**src/rtl/mips150_ctrl_pipe.sv**
```systemverilog
// MIPS150 pipelined control: D-stage decode, X/M control registers, forwarding
// selects, load-use stall, control-flow flush and illegal-instruction counting.

module ALUdec (
   input  logic [5:0] funct,
   input  logic [5:0] opcode,
   output logic [3:0] alu_op
);
   always_comb begin
      alu_op = 4'd0;
      case (opcode)
         6'b000000:
            case (funct)
               6'b000000, 6'b000100: alu_op = 4'd8;   // SLL, SLLV
               6'b000011, 6'b000111: alu_op = 4'd9;   // SRA, SRAV
               6'b000010, 6'b000110: alu_op = 4'd10;  // SRL, SRLV
               6'b100011:            alu_op = 4'd1;
               6'b100100:            alu_op = 4'd4;
               6'b100101:            alu_op = 4'd5;
               6'b100110:            alu_op = 4'd6;
               6'b100111:            alu_op = 4'd11;
               6'b101010:            alu_op = 4'd2;
               6'b101011:            alu_op = 4'd3;
               default:              alu_op = 4'd0;
            endcase
         6'b001010: alu_op = 4'd2;
         6'b001011: alu_op = 4'd3;
         6'b001100: alu_op = 4'd4;
         6'b001101: alu_op = 4'd5;
         6'b001110: alu_op = 4'd6;
         6'b001111: alu_op = 4'd7;
         default:   alu_op = 4'd0;
      endcase
   end
endmodule

module mips150_ctrl_pipe #(
   parameter bit LOAD_USE_STALL    = 1'b1,
   parameter bit BRANCH_DELAY_SLOT = 1'b1,
   parameter int CNT_WIDTH         = 16
) (
   input  logic                 clk,
   input  logic                 rst,
   input  logic [31:0]          instr_d,
   input  logic                 valid_d,
   input  logic                 stall_ext,
   input  logic                 branch_taken_x,
   output logic                 x_valid,
   output logic [3:0]           x_alu_op,
   output logic                 x_alu_src,
   output logic                 x_sign_ext,
   output logic                 x_shamt_sel,
   output logic [2:0]           x_br_ctrl,
   output logic                 x_branch,
   output logic                 x_jump,
   output logic                 x_jr,
   output logic [1:0]           fwd_a_x,
   output logic [1:0]           fwd_b_x,
   output logic                 m_valid,
   output logic                 m_reg_write,
   output logic                 m_mem_to_reg,
   output logic                 m_link,
   output logic [1:0]           m_mem_write,
   output logic [2:0]           m_load_mask,
   output logic [4:0]           m_dest,
   output logic                 stall_d,
   output logic                 flush_d,
   output logic [CNT_WIDTH-1:0] illegal_cnt
);
   typedef struct packed {
      logic [3:0] alu_op;
      logic       alu_src, sign_ext, shamt_sel;
      logic [2:0] br_ctrl;
      logic       branch, jump, jr;
      logic       reg_write, mem_to_reg, link;
      logic [1:0] mem_write;
      logic [2:0] load_mask;
      logic [4:0] dest;
   } xctl_t;

   typedef struct packed {
      logic       reg_write, mem_to_reg, link;
      logic [1:0] mem_write;
      logic [2:0] load_mask;
      logic [4:0] dest;
   } mctl_t;

   logic [5:0] op, funct;
   logic [4:0] rs, rt, rd;
   logic       unused_shamt;
   assign op     = instr_d[31:26];
   assign rs     = instr_d[25:21];
   assign rt     = instr_d[20:16];
   assign rd     = instr_d[15:11];
   assign funct  = instr_d[5:0];
   assign unused_shamt = ^instr_d[10:6];

   logic [3:0] alu_op_d;
   ALUdec u_aludec (.funct(funct), .opcode(op), .alu_op(alu_op_d));

   xctl_t dec, x_q;
   mctl_t m_q;
   logic  legal, rd_rs, rd_rt;

   always_comb begin
      dec        = '0;
      dec.alu_op = alu_op_d;
      legal      = 1'b1;
      rd_rs      = 1'b1;
      rd_rt      = 1'b0;
      case (op)
         6'b000000: begin
            dec.dest      = rd;
            dec.reg_write = 1'b1;
            rd_rt         = 1'b1;
            case (funct)
               6'b000000, 6'b000010, 6'b000011: rd_rs = 1'b0;
               6'b000100, 6'b000110, 6'b000111: dec.shamt_sel = 1'b1;
               6'b001000: begin
                  dec.jr = 1'b1; dec.reg_write = 1'b0; dec.dest = '0; rd_rt = 1'b0;
               end
               6'b001001: begin
                  dec.jr = 1'b1; dec.link = 1'b1; rd_rt = 1'b0;
               end
               6'b100001, 6'b100011, 6'b100100, 6'b100101,
               6'b100110, 6'b100111, 6'b101010, 6'b101011: begin end
               default: legal = 1'b0;
            endcase
         end
         6'b000001: begin
            dec.branch = 1'b1; dec.sign_ext = 1'b1;
            case (rt)
               5'b00000: dec.br_ctrl = 3'b100;
               5'b00001: dec.br_ctrl = 3'b101;
               default:  legal = 1'b0;
            endcase
         end
         6'b000010: begin dec.jump = 1'b1; rd_rs = 1'b0; end
         6'b000011: begin
            dec.jump = 1'b1; dec.link = 1'b1; dec.reg_write = 1'b1;
            dec.dest = 5'd31; rd_rs = 1'b0;
         end
         // BEQ/BNE/BLEZ/BGTZ: low opcode bits are the compare kind
         6'b000100, 6'b000101, 6'b000110, 6'b000111: begin
            dec.branch = 1'b1; dec.sign_ext = 1'b1;
            dec.br_ctrl = {1'b0, op[1:0]};
            rd_rt = ~op[1];
         end
         6'b001001, 6'b001010, 6'b001011, 6'b001100,
         6'b001101, 6'b001110, 6'b001111: begin
            dec.alu_src = 1'b1; dec.sign_ext = ~op[2];
            dec.reg_write = 1'b1; dec.dest = rt;
            rd_rs = (op != 6'b001111);
         end
         6'b100000, 6'b100001, 6'b100011, 6'b100100, 6'b100101: begin
            dec.alu_src = 1'b1; dec.sign_ext = 1'b1;
            dec.reg_write = 1'b1; dec.mem_to_reg = 1'b1; dec.dest = rt;
            case (op[2:0])
               3'b000:  dec.load_mask = 3'b000;
               3'b001:  dec.load_mask = 3'b001;
               3'b011:  dec.load_mask = 3'b010;
               3'b100:  dec.load_mask = 3'b011;
               default: dec.load_mask = 3'b100;
            endcase
         end
         6'b101000, 6'b101001, 6'b101011: begin
            dec.alu_src = 1'b1; dec.sign_ext = 1'b1; rd_rt = 1'b1;
            dec.mem_write = (op[1:0] == 2'b00) ? 2'b01 :
                            (op[1:0] == 2'b01) ? 2'b10 : 2'b11;
         end
         default: legal = 1'b0;
      endcase
      if (!legal) begin
         dec = '0; rd_rs = 1'b0; rd_rt = 1'b0;
      end
   end

   logic d_live, load_use, flush, fwd_src;
   assign d_live   = valid_d & legal;
   assign load_use = LOAD_USE_STALL & x_valid & x_q.mem_to_reg & (|x_q.dest) & d_live &
                     ((rd_rs & (rs == x_q.dest)) | (rd_rt & (rt == x_q.dest)));
   assign flush    = ~BRANCH_DELAY_SLOT & x_valid &
                     ((x_q.branch & branch_taken_x) | x_q.jump | x_q.jr);
   // Current X is the producer that becomes M as the D instruction enters X
   assign fwd_src  = x_valid & x_q.reg_write & (|x_q.dest);

   assign stall_d = ~rst & (stall_ext | (load_use & ~flush));
   assign flush_d = ~rst & ~stall_ext & flush;

   always_ff @(posedge clk) begin
      if (rst) begin
         x_q         <= '0;
         x_valid     <= 1'b0;
         fwd_a_x     <= 2'b00;
         fwd_b_x     <= 2'b00;
         m_q         <= '0;
         m_valid     <= 1'b0;
         illegal_cnt <= '0;
      end else if (!stall_ext) begin
         m_q     <= '{x_q.reg_write, x_q.mem_to_reg, x_q.link, x_q.mem_write,
                      x_q.load_mask, x_q.dest};
         m_valid <= x_valid;
         if (flush || load_use || !d_live) begin
            x_q     <= '0;
            x_valid <= 1'b0;
            fwd_a_x <= 2'b00;
            fwd_b_x <= 2'b00;
         end else begin
            x_q     <= dec;
            x_valid <= 1'b1;
            fwd_a_x <= {1'b0, fwd_src & (rs == x_q.dest)};
            fwd_b_x <= {1'b0, fwd_src & (rt == x_q.dest)};
         end
         if (!flush && valid_d && !legal && !(&illegal_cnt))
            illegal_cnt <= illegal_cnt + 1'b1;
      end
   end

   assign x_alu_op     = x_q.alu_op;
   assign x_alu_src    = x_q.alu_src;
   assign x_sign_ext   = x_q.sign_ext;
   assign x_shamt_sel  = x_q.shamt_sel;
   assign x_br_ctrl    = x_q.br_ctrl;
   assign x_branch     = x_q.branch;
   assign x_jump       = x_q.jump;
   assign x_jr         = x_q.jr;
   assign m_reg_write  = m_q.reg_write;
   assign m_mem_to_reg = m_q.mem_to_reg;
   assign m_link       = m_q.link;
   assign m_mem_write  = m_q.mem_write;
   assign m_load_mask  = m_q.load_mask;
   assign m_dest       = m_q.dest;
endmodule

```
**config.mk**
```make
export PLATFORM = ihp-sg13g2
export DESIGN_NAME = mips150_ctrl_pipe
export DESIGN_NICKNAME = d
export VERILOG_FILES = /design/src/rtl/mips150_ctrl_pipe.sv
export SDC_FILE = /design/constraint.sdc
export NUM_CORES = 1
export LEC_CHECK = 0
export BUFFER_PORTS_ARGS = -buffer_cell sg13g2_buf_2
export CAP_MARGIN = 20
export CORE_MARGIN = 25
export CORE_UTILIZATION = 59
export CTS_CLUSTER_DIAMETER = 40
export DETAILED_ROUTE_END_ITERATION = 6
export PLACE_DENSITY = 0.94
export SLEW_MARGIN = 25
export SYNTH_ARGS = -nofsm -noshare
export SYNTH_HDL_FRONTEND = slang
export SYNTH_HIERARCHICAL = 1
export SYNTH_SLANG_ARGS = --single-unit
```
**constraint.sdc**
```tcl
create_clock -name clk -period 3.95 [get_ports clk]
set_clock_uncertainty 0.05 [all_clocks]
set_input_delay 0.79 -clock clk [delete_from_list [all_inputs] [get_ports clk]]
set_output_delay 0.79 -clock clk [all_outputs]
set_load 0.01 [all_outputs]
```
==> impl_metrics.csv, run 1 <==
group,metric,value,unit
outcome,status,"complete, but fails checks",
outcome,violations,"max-fanout violations",
critical_path,worstSetupPathType,"in2out",
sta,worst_slew_pin_slew,0.3854,ns
clocking,numCtsBuffers,17,
critical_path,r2r_slack,2.27,ns
hold_path,min_path_cells,2,
grt,grt_pass1_vias,3198,
floorplanning,dieArea,23470,µm²
critical_path,crit_family,"simple AND/OR/NAND/NOR gates",
grt,grt_pass1_wl,20890,µm
grt,overflow,0,
power_and_ir_drop,power.leakage,194.9,nW
clocking,clock_path_buffers,2,
clocking,clk_latency,0.33,ns
drt,routed_wl,13430,µm
critical_path,crit_path_start_kind,"input port",
flow_run,cap_viol_max_count,0,
synthesis,synth_area_per_cell,15.03,µm²
final_layout,regArea,2890,µm²
floorplanning,die_x,153.2,µm
synthesis,synth-seq-cells,59,
final_layout,regMostFlops,"illegal_cnt",
critical_path,worst-r2r-cell-count,8,
critical_path,cp_slowest_cell,"nand3_1",
clocking,cts_sinks,59,
synthesis,yosysMostFrequentCell,"nand2_1",
final_layout,multi_input_area,2865,µm²
power_and_ir_drop,ir_drop,3.699,mV
floorplanning,core_area,10100,µm²
grt,grt_use_total,7.826,%
critical_path,worst_r2r_endpoint,"x_alu_src",
final_layout,fillers,459,
hold_path,hold_path.class,"reg2reg",
placement,gp_congestion,0.5426,
grt,busiest_layer,"Metal2",
synthesis,syn-instance-count,418,
sta,setup_violations,0,
power_and_ir_drop,total_power,1.396,mW
hold_path,hold_start,"x_q[7]",
synthesis,synth_top_cell_area_share,46.00,%
grt,gr-usage-metal2,21.81,%
grt,antenna_found_initial,0,
sta,slew_headroom,84.63,%
drt,antenna_left,0,
clocking,cts_hold_buffers,0,
drt,route.detailed.wl_per_inst,23.56,µm
drt,first_pass_iters,4,
floorplanning,initial_core_util,62.24,%
final_layout,largest_register_ff_count,16,
grt,grt_max_degree,17,
critical_path,path_cells,"buf_2 > buf_1 > buf_1 > and2_1 > a21oi_1 > nand3_1 > nand3_1 > nand3_1 > a21oi_1 > buf_2",
critical_path,cp_max_fo,8,
hold_path,min_to,"x_q[7]",
sta,timing.final.crit_period,2.833,ns
critical_path,crit_path_max_incr_delay,0.18,ns
synthesis,yosys.area.top_type,"dfrbpq_1",
critical_path,cp.buffers_inverters,4,
sta,finalHoldViolCount,0,
clocking,ctsRootBufferMaster,"buf_4",
floorplanning,fp.dieH,153.2,µm
sta,rsz0062_at_grt,"false",
placement,dp_hpwl,10770,µm
sta,whs,0.2339,ns
sta,slew_viol_final,0,
drt,drc,0,
clocking,cts_resized,0,
synthesis,synthTopCellsByArea,"dfrbpq_1, nand2_1, o21ai_1, nor2_1, xnor2_1",
floorplanning,taps,0,
synthesis,synth_flop_cell,"dfrbpq_1",
synthesis,synthTopCellsByCount,"nand2_1, dfrbpq_1, nor2_1, o21ai_1, nor3_1",
critical_path,cpMostUsedCell,"nand3_1",
clocking,postCtsSetupRepairBufs,0,
grt,gr-usage-metal3,10.75,%
drt,drtIter0Drc,231,
sta,max_freq,353.0,MHz
critical_path,worstPathArrival,1.99,ns
final_layout,final_nets,604,
synthesis,syn_area,6283,µm²
drt,via_per_inst,5.726,
synthesis,ys_types,35,
clocking,cts_max_level,4,
sta,tns,0,ns
critical_path,rr_startpoint,"x_q[1]",
critical_path,end_kind,"output port",
final_layout,area_growth,21.37,%
clocking,clk_pin_slew_worst_paths,0.03,ns
drt,dr_total_vias,3264,
placement,port_buffers,77,
floorplanning,io_pins,87,
power_and_ir_drop,power_density,183.1,nW/µm²
clocking,cts_tree,"built",
sta,fin_crit_sh,71.71,%
critical_path,cp.required,3.11,ns
final_layout,diodes,0,
synthesis,synth_warnings,4,
synthesis,ys_seq_area_share,46.00,%
final_layout,drive_above_1_share,17.54,%
floorplanning,core.rowCount,26,
sta,drv_fanout,1,
grt,use_metal4,0.05775,%
==> worst min-delay path: stages, from the launching register on <==
cell and delay, ns:
dfrbpq_1 0.18, nand2_1 0.04, o21ai_1 0.04
==> metrics by stage <==
step | util (%) | cells | cell area [µm²] | setup WS [ns]
after floorplan | - | 478 | 6719 | 1.484
after global placement | 71.39 | 548 | 7207 | 1.157
after detailed placement | 71.39 | 548 | 7207 | 1.161
after CTS | 75.54 | 570 | 7626 | 1.158
after global routing | 75.54 | 570 | 7626 | 1.007
final | 75.54 | 570 | 7626 | 1.117
==> layer usage <==
| layer | share of wire (%) | up-vias | routed length [µm] |
|---|---|---|---|
| Metal1 | - | 1686 | - |
| Metal2 | 55 | 1455 | 7445 |
| Metal3 | 40 | 121 | 5365 |
| Metal4 | 4.6 | 2 | 611 |
| Metal5 | 0.030 | - | 4 |
==> where the power goes <==
part           total, mW  switching, mW  internal [mW]
clock network      0.486          0.178          0.308
logic             0.0905         0.0584         0.0321
registers          0.820        0.00399          0.816
total               1.40          0.240           1.16
==> cells by family (layout without fill, tap and decap cells) <==
logic type / count (synthesis) / after routing / synth area share [%]
xor+xnor: 25 / 25 / 5.775
compound gates: 74 / 74 / 11.69
simple gates: 202 / 202 / 27.55
mux: 2 / 2 / 0.5775
other cells: 2 / 62 / 0.2310
buf+inv: 54 / 146 / 8.172
flops: 59 / 59 / 46.00
==> worst max-delay path by stage <==
stage                           start      end  slack (ns)  depth (start not counted)
after CTS                 instr_d[29]  stall_d        1.16                         10
after global routing      instr_d[29]  stall_d        1.01                         10
after floorplan           instr_d[28]  stall_d        1.48                          9
after detailed placement  instr_d[29]  stall_d        1.16                         10
final                     instr_d[29]  stall_d        1.12                         10
after global placement    instr_d[29]  stall_d        1.16                         10
==> cell usage in the layout, fill, tap and decap left out, types with 2 or more instances in the layout <==
master / instances
a21o_1: 6
a21oi_1: 23
a221oi_1: 7
a22oi_1: 2
and2_1: 5
and3_1: 4
buf_1: 25
buf_2: 77
buf_8: 16
dfrbpq_1: 59
inv_1: 26
mux2_1: 2
nand2_1: 73
nand2b_1: 5
nand3_1: 16
nand3b_1: 2
nand4_1: 10
nor2_1: 36
nor2b_1: 10
nor3_1: 25
nor4_1: 6
o21ai_1: 36
or4_1: 3
tiehi: 59
tielo: 3
xnor2_1: 16
xor2_1: 9
==> layout make-up <==
| type | instances | area share, % |
|---|---|---|
| multi-input combinational | 303 | 37.57 |
| sequential | 59 | 37.90 |
| timing repair buffer | 102 | 11.54 |
| clock buffer | 17 | 5.139 |
| inverter | 22 | 1.594 |
| clock inverter | 5 | 0.3569 |
| tie | 62 | 5.901 |
No activity file was read; power rests on OpenSTA's default activity.
==> run 2: changes to the inputs <==
Settings changed: CORE_UTILIZATION 59 to 50, PLACE_DENSITY 0.94 to 0.85.
Clock period 3.95 ns to 2.5 ns, I/O delays scaled along.
==> impl_metrics.csv, run 2 (synthesis gave the netlist of run 1 again) <==
group,metric,value,unit
outcome,status,"complete, but fails checks",
outcome,violations,"max-fanout violations",
sta,tns,0,ns
grt,grt_pass1_wl,20740,µm
sta,max_freq,449.2,MHz
final_layout,area_growth,21.60,%
final_layout,layout_commonest_cell,"buf_2",
sta,setup_violations,0,
floorplanning,die_x,162.1,µm
sta,whs,0.2342,ns
sta,drv_fanout,1,
grt,antenna_found_initial,0,
grt,overflow,0,
critical_path,end_kind,"output port",
drt,routed_wl,13400,µm
hold_path,hold_path.class,"reg2reg",
clocking,postCtsSetupRepairBufs,0,
drt,first_pass_iters,4,
critical_path,cp_slowest_cell,"or4_2",
critical_path,cp.buffers_inverters,3,
critical_path,cp.required,1.95,ns
critical_path,crit_family,"simple AND/OR/NAND/NOR gates",
critical_path,path_cells,"buf_2 > buf_1 > nor2b_1 > a21oi_1 > and3_1 > or4_2 > nand2_1 > nand3_1 > a21oi_1 > buf_2",
clocking,cts_max_level,4,
drt,dr_total_vias,3167,
sta,slew_viol_final,0,
final_layout,fin_util,62.59,%
drt,antenna_left,0,
drt,drc,0,
placement,numPlacedInstances,550,
final_layout,mostFrequentLayoutCells,"buf_2, nand2_1, dfrbpq_1, tiehi",
clocking,clk_pin_slew_worst_paths,0.03,ns
clocking,clock_path_buffers,2,
clocking,cts_tree,"built",
final_layout,final_nets,606,
floorplanning,core_area,12210,µm²
drt,drtIter0Drc,153,
power_and_ir_drop,ir_drop,3.364,mV
placement,dpl_cell_area,7221,µm²
drt,via_per_inst,5.537,
sta,worst_slew_pin_slew,0.3744,ns
final_layout,regMostFlops,"illegal_cnt",
floorplanning,initial_core_util,51.47,%
floorplanning,dieArea,26280,µm²
sta,finalHoldViolCount,0,
placement,dp_hpwl,10880,µm
power_and_ir_drop,power.leakage,317.0,nW
power_and_ir_drop,power_density,287.3,nW/µm²
final_layout,stdcell_count,572,
sta,timing.final.crit_period,2.226,ns
floorplanning,core.rowCount,29,
floorplanning,fp.dieH,162.1,µm
final_layout,drive_above_1_share,17.48,%
grt,grt_use_total,6.982,%
drt,route.detailed.wl_per_inst,23.42,µm
final_layout,largest_register_ff_count,16,
sta,slew_headroom,85.07,%
critical_path,crit_path_max_incr_delay,0.23,ns
clocking,cts_sinks,59,
flow_run,cap_viol_max_count,0,
critical_path,worstPathArrival,1.68,ns
critical_path,cp_max_fo,8,
clocking,numCtsBuffers,17,
sta,fin_crit_sh,89.04,%
placement,gp_congestion,0.5581,
clocking,clk_latency,0.33,ns
grt,grt_max_degree,17,
clocking,ctsRootBufferMaster,"buf_4",
floorplanning,taps,0,
final_layout,design_area,7640,µm²
critical_path,crit_path_start_kind,"input port",
sta,rsz0062_at_grt,"false",
grt,grt_pass1_vias,3185,
floorplanning,io_pins,87,
placement,port_buffers,77,
final_layout,diodes,0,
clocking,cts_resized,0,
clocking,cts_hold_buffers,0,
critical_path,worstSetupPathType,"in2out",
==> run 2: cell count changes in the layout (fill, tap and decap cells not counted) <==
cell	delta
buf_1	+2
==> run 2: metal layers <==
metal | global-route usage (%) | share of wire (%) | wire length (µm)
Metal5 | 0 | 0 | 0
Metal3 | 10.99 | 44 | 5869
Metal2 | 17.69 | 54 | 7278
Metal4 | 0 | 1.9 | 251
==> run 2: per-stage QoR <==
step	setup slack, ns	power, mW
5_1_grt	0.1602	2.268
2_1_floorplan	0.6142	1.405
6_report	0.2739	2.195
4_1_cts	0.2719	2.207
3_5_place_dp	0.2698	1.447
3_3_place_gp	0.2977	1.442
==> run 2: final timing paths <==
kind / startpoint / end / slack [ns] / cells past startpoint
setup / recovery: instr_d[28] / stall_d / 0.27 / 10
hold / removal: x_alu_op[2] / x_alu_op[2] / 0.23 / 2
setup reg to reg: x_q[2] / x_q[10] / 0.78 / 8
hold reg to reg: x_alu_op[2] / x_alu_op[2] / 0.23 / 2
==> run 2: final cells by class <==
class | instances | area (µm²)
clock buffers | 17 | 391.9
inverters | 22 | 121.6
clock inverters | 5 | 27.22
multi-input cells | 303 | 2865
flip-flops and latches | 59 | 2890
fillers | 667 | 4567
tie cells | 62 | 450.0
repair buffers | 104 | 894.5
==> run 2: where the power goes <==
group          total [mW]  switching (mW)  internal, mW
registers            1.30         0.00643          1.29
logic               0.143          0.0916        0.0513
clock network       0.757           0.270         0.486
==> run 2: worst register-to-register path, stage by stage, from the launching register on <==
cell      delay, ns
dfrbpq_1       0.23
xor2_1         0.13
nor3_1         0.12
nand3_1        0.18
or4_2          0.29
and4_1         0.18
nand2_2        0.11
buf_1          0.20
o21ai_1        0.10
==> run 3: changes to the inputs <==
Settings changed: ABC_AREA from default to 1.
==> impl_metrics.csv, run 3 <==
group,metric,value,unit
drt,via_per_inst,5.466,
floorplanning,core.rowCount,29,
critical_path,r2r_slack,0.36,ns
grt,overflow,0,
critical_path,worstPathArrival,1.78,ns
critical_path,crit_path_start_kind,"input port",
synthesis,yosys.area.top_type,"dfrbpq_1",
clocking,clock_path_buffers,2,
synthesis,syn_area,6427,µm²
critical_path,end_kind,"output port",
final_layout,regMostFlops,"illegal_cnt",
grt,grt_pass1_wl,21390,µm
hold_path,hold_start,"m_load_mask[2]",
outcome,status,"complete, but fails checks",
critical_path,cpMostUsedCell,"inv_1",
drt,route.detailed.wl_per_inst,21.20,µm
critical_path,worst-r2r-cell-count,11,
drt,wl_metal2,7313,µm
floorplanning,taps,0,
critical_path,worstSetupPathType,"in2out",
drt,antenna_left,0,
final_layout,diodes,0,
clocking,postCtsSetupRepairBufs,0,
synthesis,synthTopCellsByCount,"nand2_1, a21oi_1, dfrbpq_1, inv_1, nor2_1",
drt,drtIter0Drc,178,
sta,tns,0,ns
sta,whs,0.2399,ns
final_layout,multi_input_area,2950,µm²
hold_path,min_to,"m_load_mask[2]",
sta,worst_slew_pin_slew,0.3153,ns
clocking,cts_sinks,59,
power_and_ir_drop,ir_drop,4.256,mV
synthesis,yosysMostFrequentCell,"nand2_1",
placement,port_buffers,77,
sta,fin_crit_sh,93.17,%
final_layout,regArea,2890,µm²
clocking,cts_max_level,4,
power_and_ir_drop,power_density,279.5,nW/µm²
final_layout,layout_commonest_cell,"nand2_1",
grt,grt_pass1_vias,3529,
critical_path,crit_path_max_incr_delay,0.23,ns
grt,antenna_found_initial,0,
final_layout,fillers,672,
synthesis,synth_top_cell_area_share,44.97,%
floorplanning,core_area,12370,µm²
sta,timing.final.crit_period,2.329,ns
clocking,cts_tree,"built",
placement,dp_hpwl,11290,µm
drt,first_pass_iters,4,
final_layout,final_nets,671,
critical_path,cp_slowest_cell,"nand3_1",
synthesis,syn-instance-count,477,
synthesis,synthTopCellsByArea,"dfrbpq_1, nand2_1, a21oi_1, nand3_1, inv_1",
synthesis,ys_seq_area_share,44.97,%
clocking,ctsRootBufferMaster,"buf_4",
final_layout,largest_register_ff_count,16,
synthesis,synth_flop_cell,"dfrbpq_1",
floorplanning,dieArea,26690,µm²
grt,grt_use_total,7.104,%
outcome,violations,"max-fanout violations",
sta,rsz0062_at_grt,"false",
critical_path,worst_r2r_endpoint,"illegal_cnt[1]",
synthesis,synth_warnings,4,
floorplanning,fp.dieH,163.4,µm
power_and_ir_drop,power.leakage,312.3,nW
clocking,numCtsBuffers,17,
placement,gp_congestion,0.5171,
critical_path,cp.required,1.95,ns
sta,finalHoldViolCount,0,
drt,drc,0,
clocking,clk_pin_slew_worst_paths,0.03,ns
critical_path,crit_family,"simple AND/OR/NAND/NOR gates",
drt,metal3WireLength,5717,µm
clocking,clk_latency,0.33,ns
drt,top_layer_used,"Metal4",
sta,max_freq,429.3,MHz
sta,setup_violations,0,
critical_path,cp_max_fo,8,
synthesis,ys_types,32,
final_layout,drive_above_1_share,18.37,%
critical_path,rr_startpoint,"illegal_cnt[1]",
sta,slew_viol_final,0,
flow_run,cap_viol_max_count,0,
hold_path,hold_path.class,"reg2reg",
critical_path,path_cells,"buf_2 > inv_1 > nor2_1 > inv_1 > nor3_1 > a21oi_1 > nand2b_2 > nor2_2 > nand3_1 > nand2_1 > inv_1 > nand2_1 > a21oi_1 > buf_2",
floorplanning,io_pins,87,
final_layout,mostFrequentLayoutCells,"nand2_1, buf_2, a21oi_1",
hold_path,min_path_cells,2,
sta,drv_fanout,1,
synthesis,synth-seq-cells,59,
floorplanning,initial_core_util,51.97,%
clocking,cts_hold_buffers,0,
final_layout,area_growth,23.49,%
grt,grt_max_degree,17,
clocking,cts_resized,0,
synthesis,synth_area_per_cell,13.47,µm²
drt,dr_total_vias,3482,
drt,routed_wl,13510,µm
critical_path,cp.buffers_inverters,5,
floorplanning,die_x,163.4,µm
sta,slew_headroom,87.42,%
drt,wl_metal4,476,µm
-- run 3: changes by cell type in the layout (fill, tap and decap cells not counted), moves of 9 or more --
cell / before / now
a21oi_1: 23 / 65
inv_1: 26 / 58
nand3_1: 16 / 37
nand2_1: 73 / 92
nor3_1: 25 / 9
xnor2_1: 16 / 7
-- run 3: worst max-delay path by stage --
| stage | startpoint | to | slack, ns | depth (start not counted) |
|---|---|---|---|---|
| final | instr_d[26] | stall_d | 0.17 | 14 |
| after global routing | instr_d[26] | stall_d | 0.02 | 14 |
| after CTS | instr_d[26] | stall_d | 0.19 | 14 |
| after detailed placement | instr_d[26] | stall_d | 0.20 | 14 |
| after global placement | instr_d[26] | stall_d | 0.24 | 13 |
| after floorplan | instr_d[26] | stall_d | 0.61 | 11 |
-- run 3: logic make-up after synthesis --
| group | share of synthesized area [%] |
|---|---|
| other cells | 0.2259 |
| flops | 44.97 |
| simple gates | 28.91 |
| compound gates | 14.06 |
| buf+inv | 8.893 |
| xor+xnor | 2.936 |
-- run 3: routing by layer --
layer	GRT usage, %	vias to the layer above
Metal5	0	-
Metal1	-	1846
Metal2	18.42	1521
Metal4	0.1026	0
Metal3	10.77	115
-- run 3: final cells by class --
class / count / share of cell area (%)
multi-input cells: 331 / 37.17
inverters: 57 / 4.001
repair buffers: 106 / 11.45
clock buffers: 17 / 4.938
tie cells: 62 / 5.670
flip-flops and latches: 59 / 36.42
clock inverters: 5 / 0.3429
-- run 3: worst min-delay path: cells and delay by family, from the launching register on --
family / cells / cell delay, ns
flip-flops: 1 / 0.17
AO/OA/AOI/OAI: 1 / 0.05
buffers and inverters: 1 / 0.03
-- run 3: stage by stage --
stage	worst slack, ns	utilization (%)	area (µm²)	instances	power, mW
after floorplan	0.6051	-	6862	537	1.411
after global placement	0.2372	60.79	7517	615	1.468
after detailed placement	0.1958	60.79	7517	615	1.474
after CTS	0.1906	64.18	7936	637	2.228
after global routing	0.02399	64.18	7936	637	2.302
final	0.1707	64.18	7936	637	2.218
-- run 3: where the power goes --
group	switching (mW)	internal, mW
sequential	0.00831	1.30
combinational	0.102	0.0546
clock	0.266	0.487
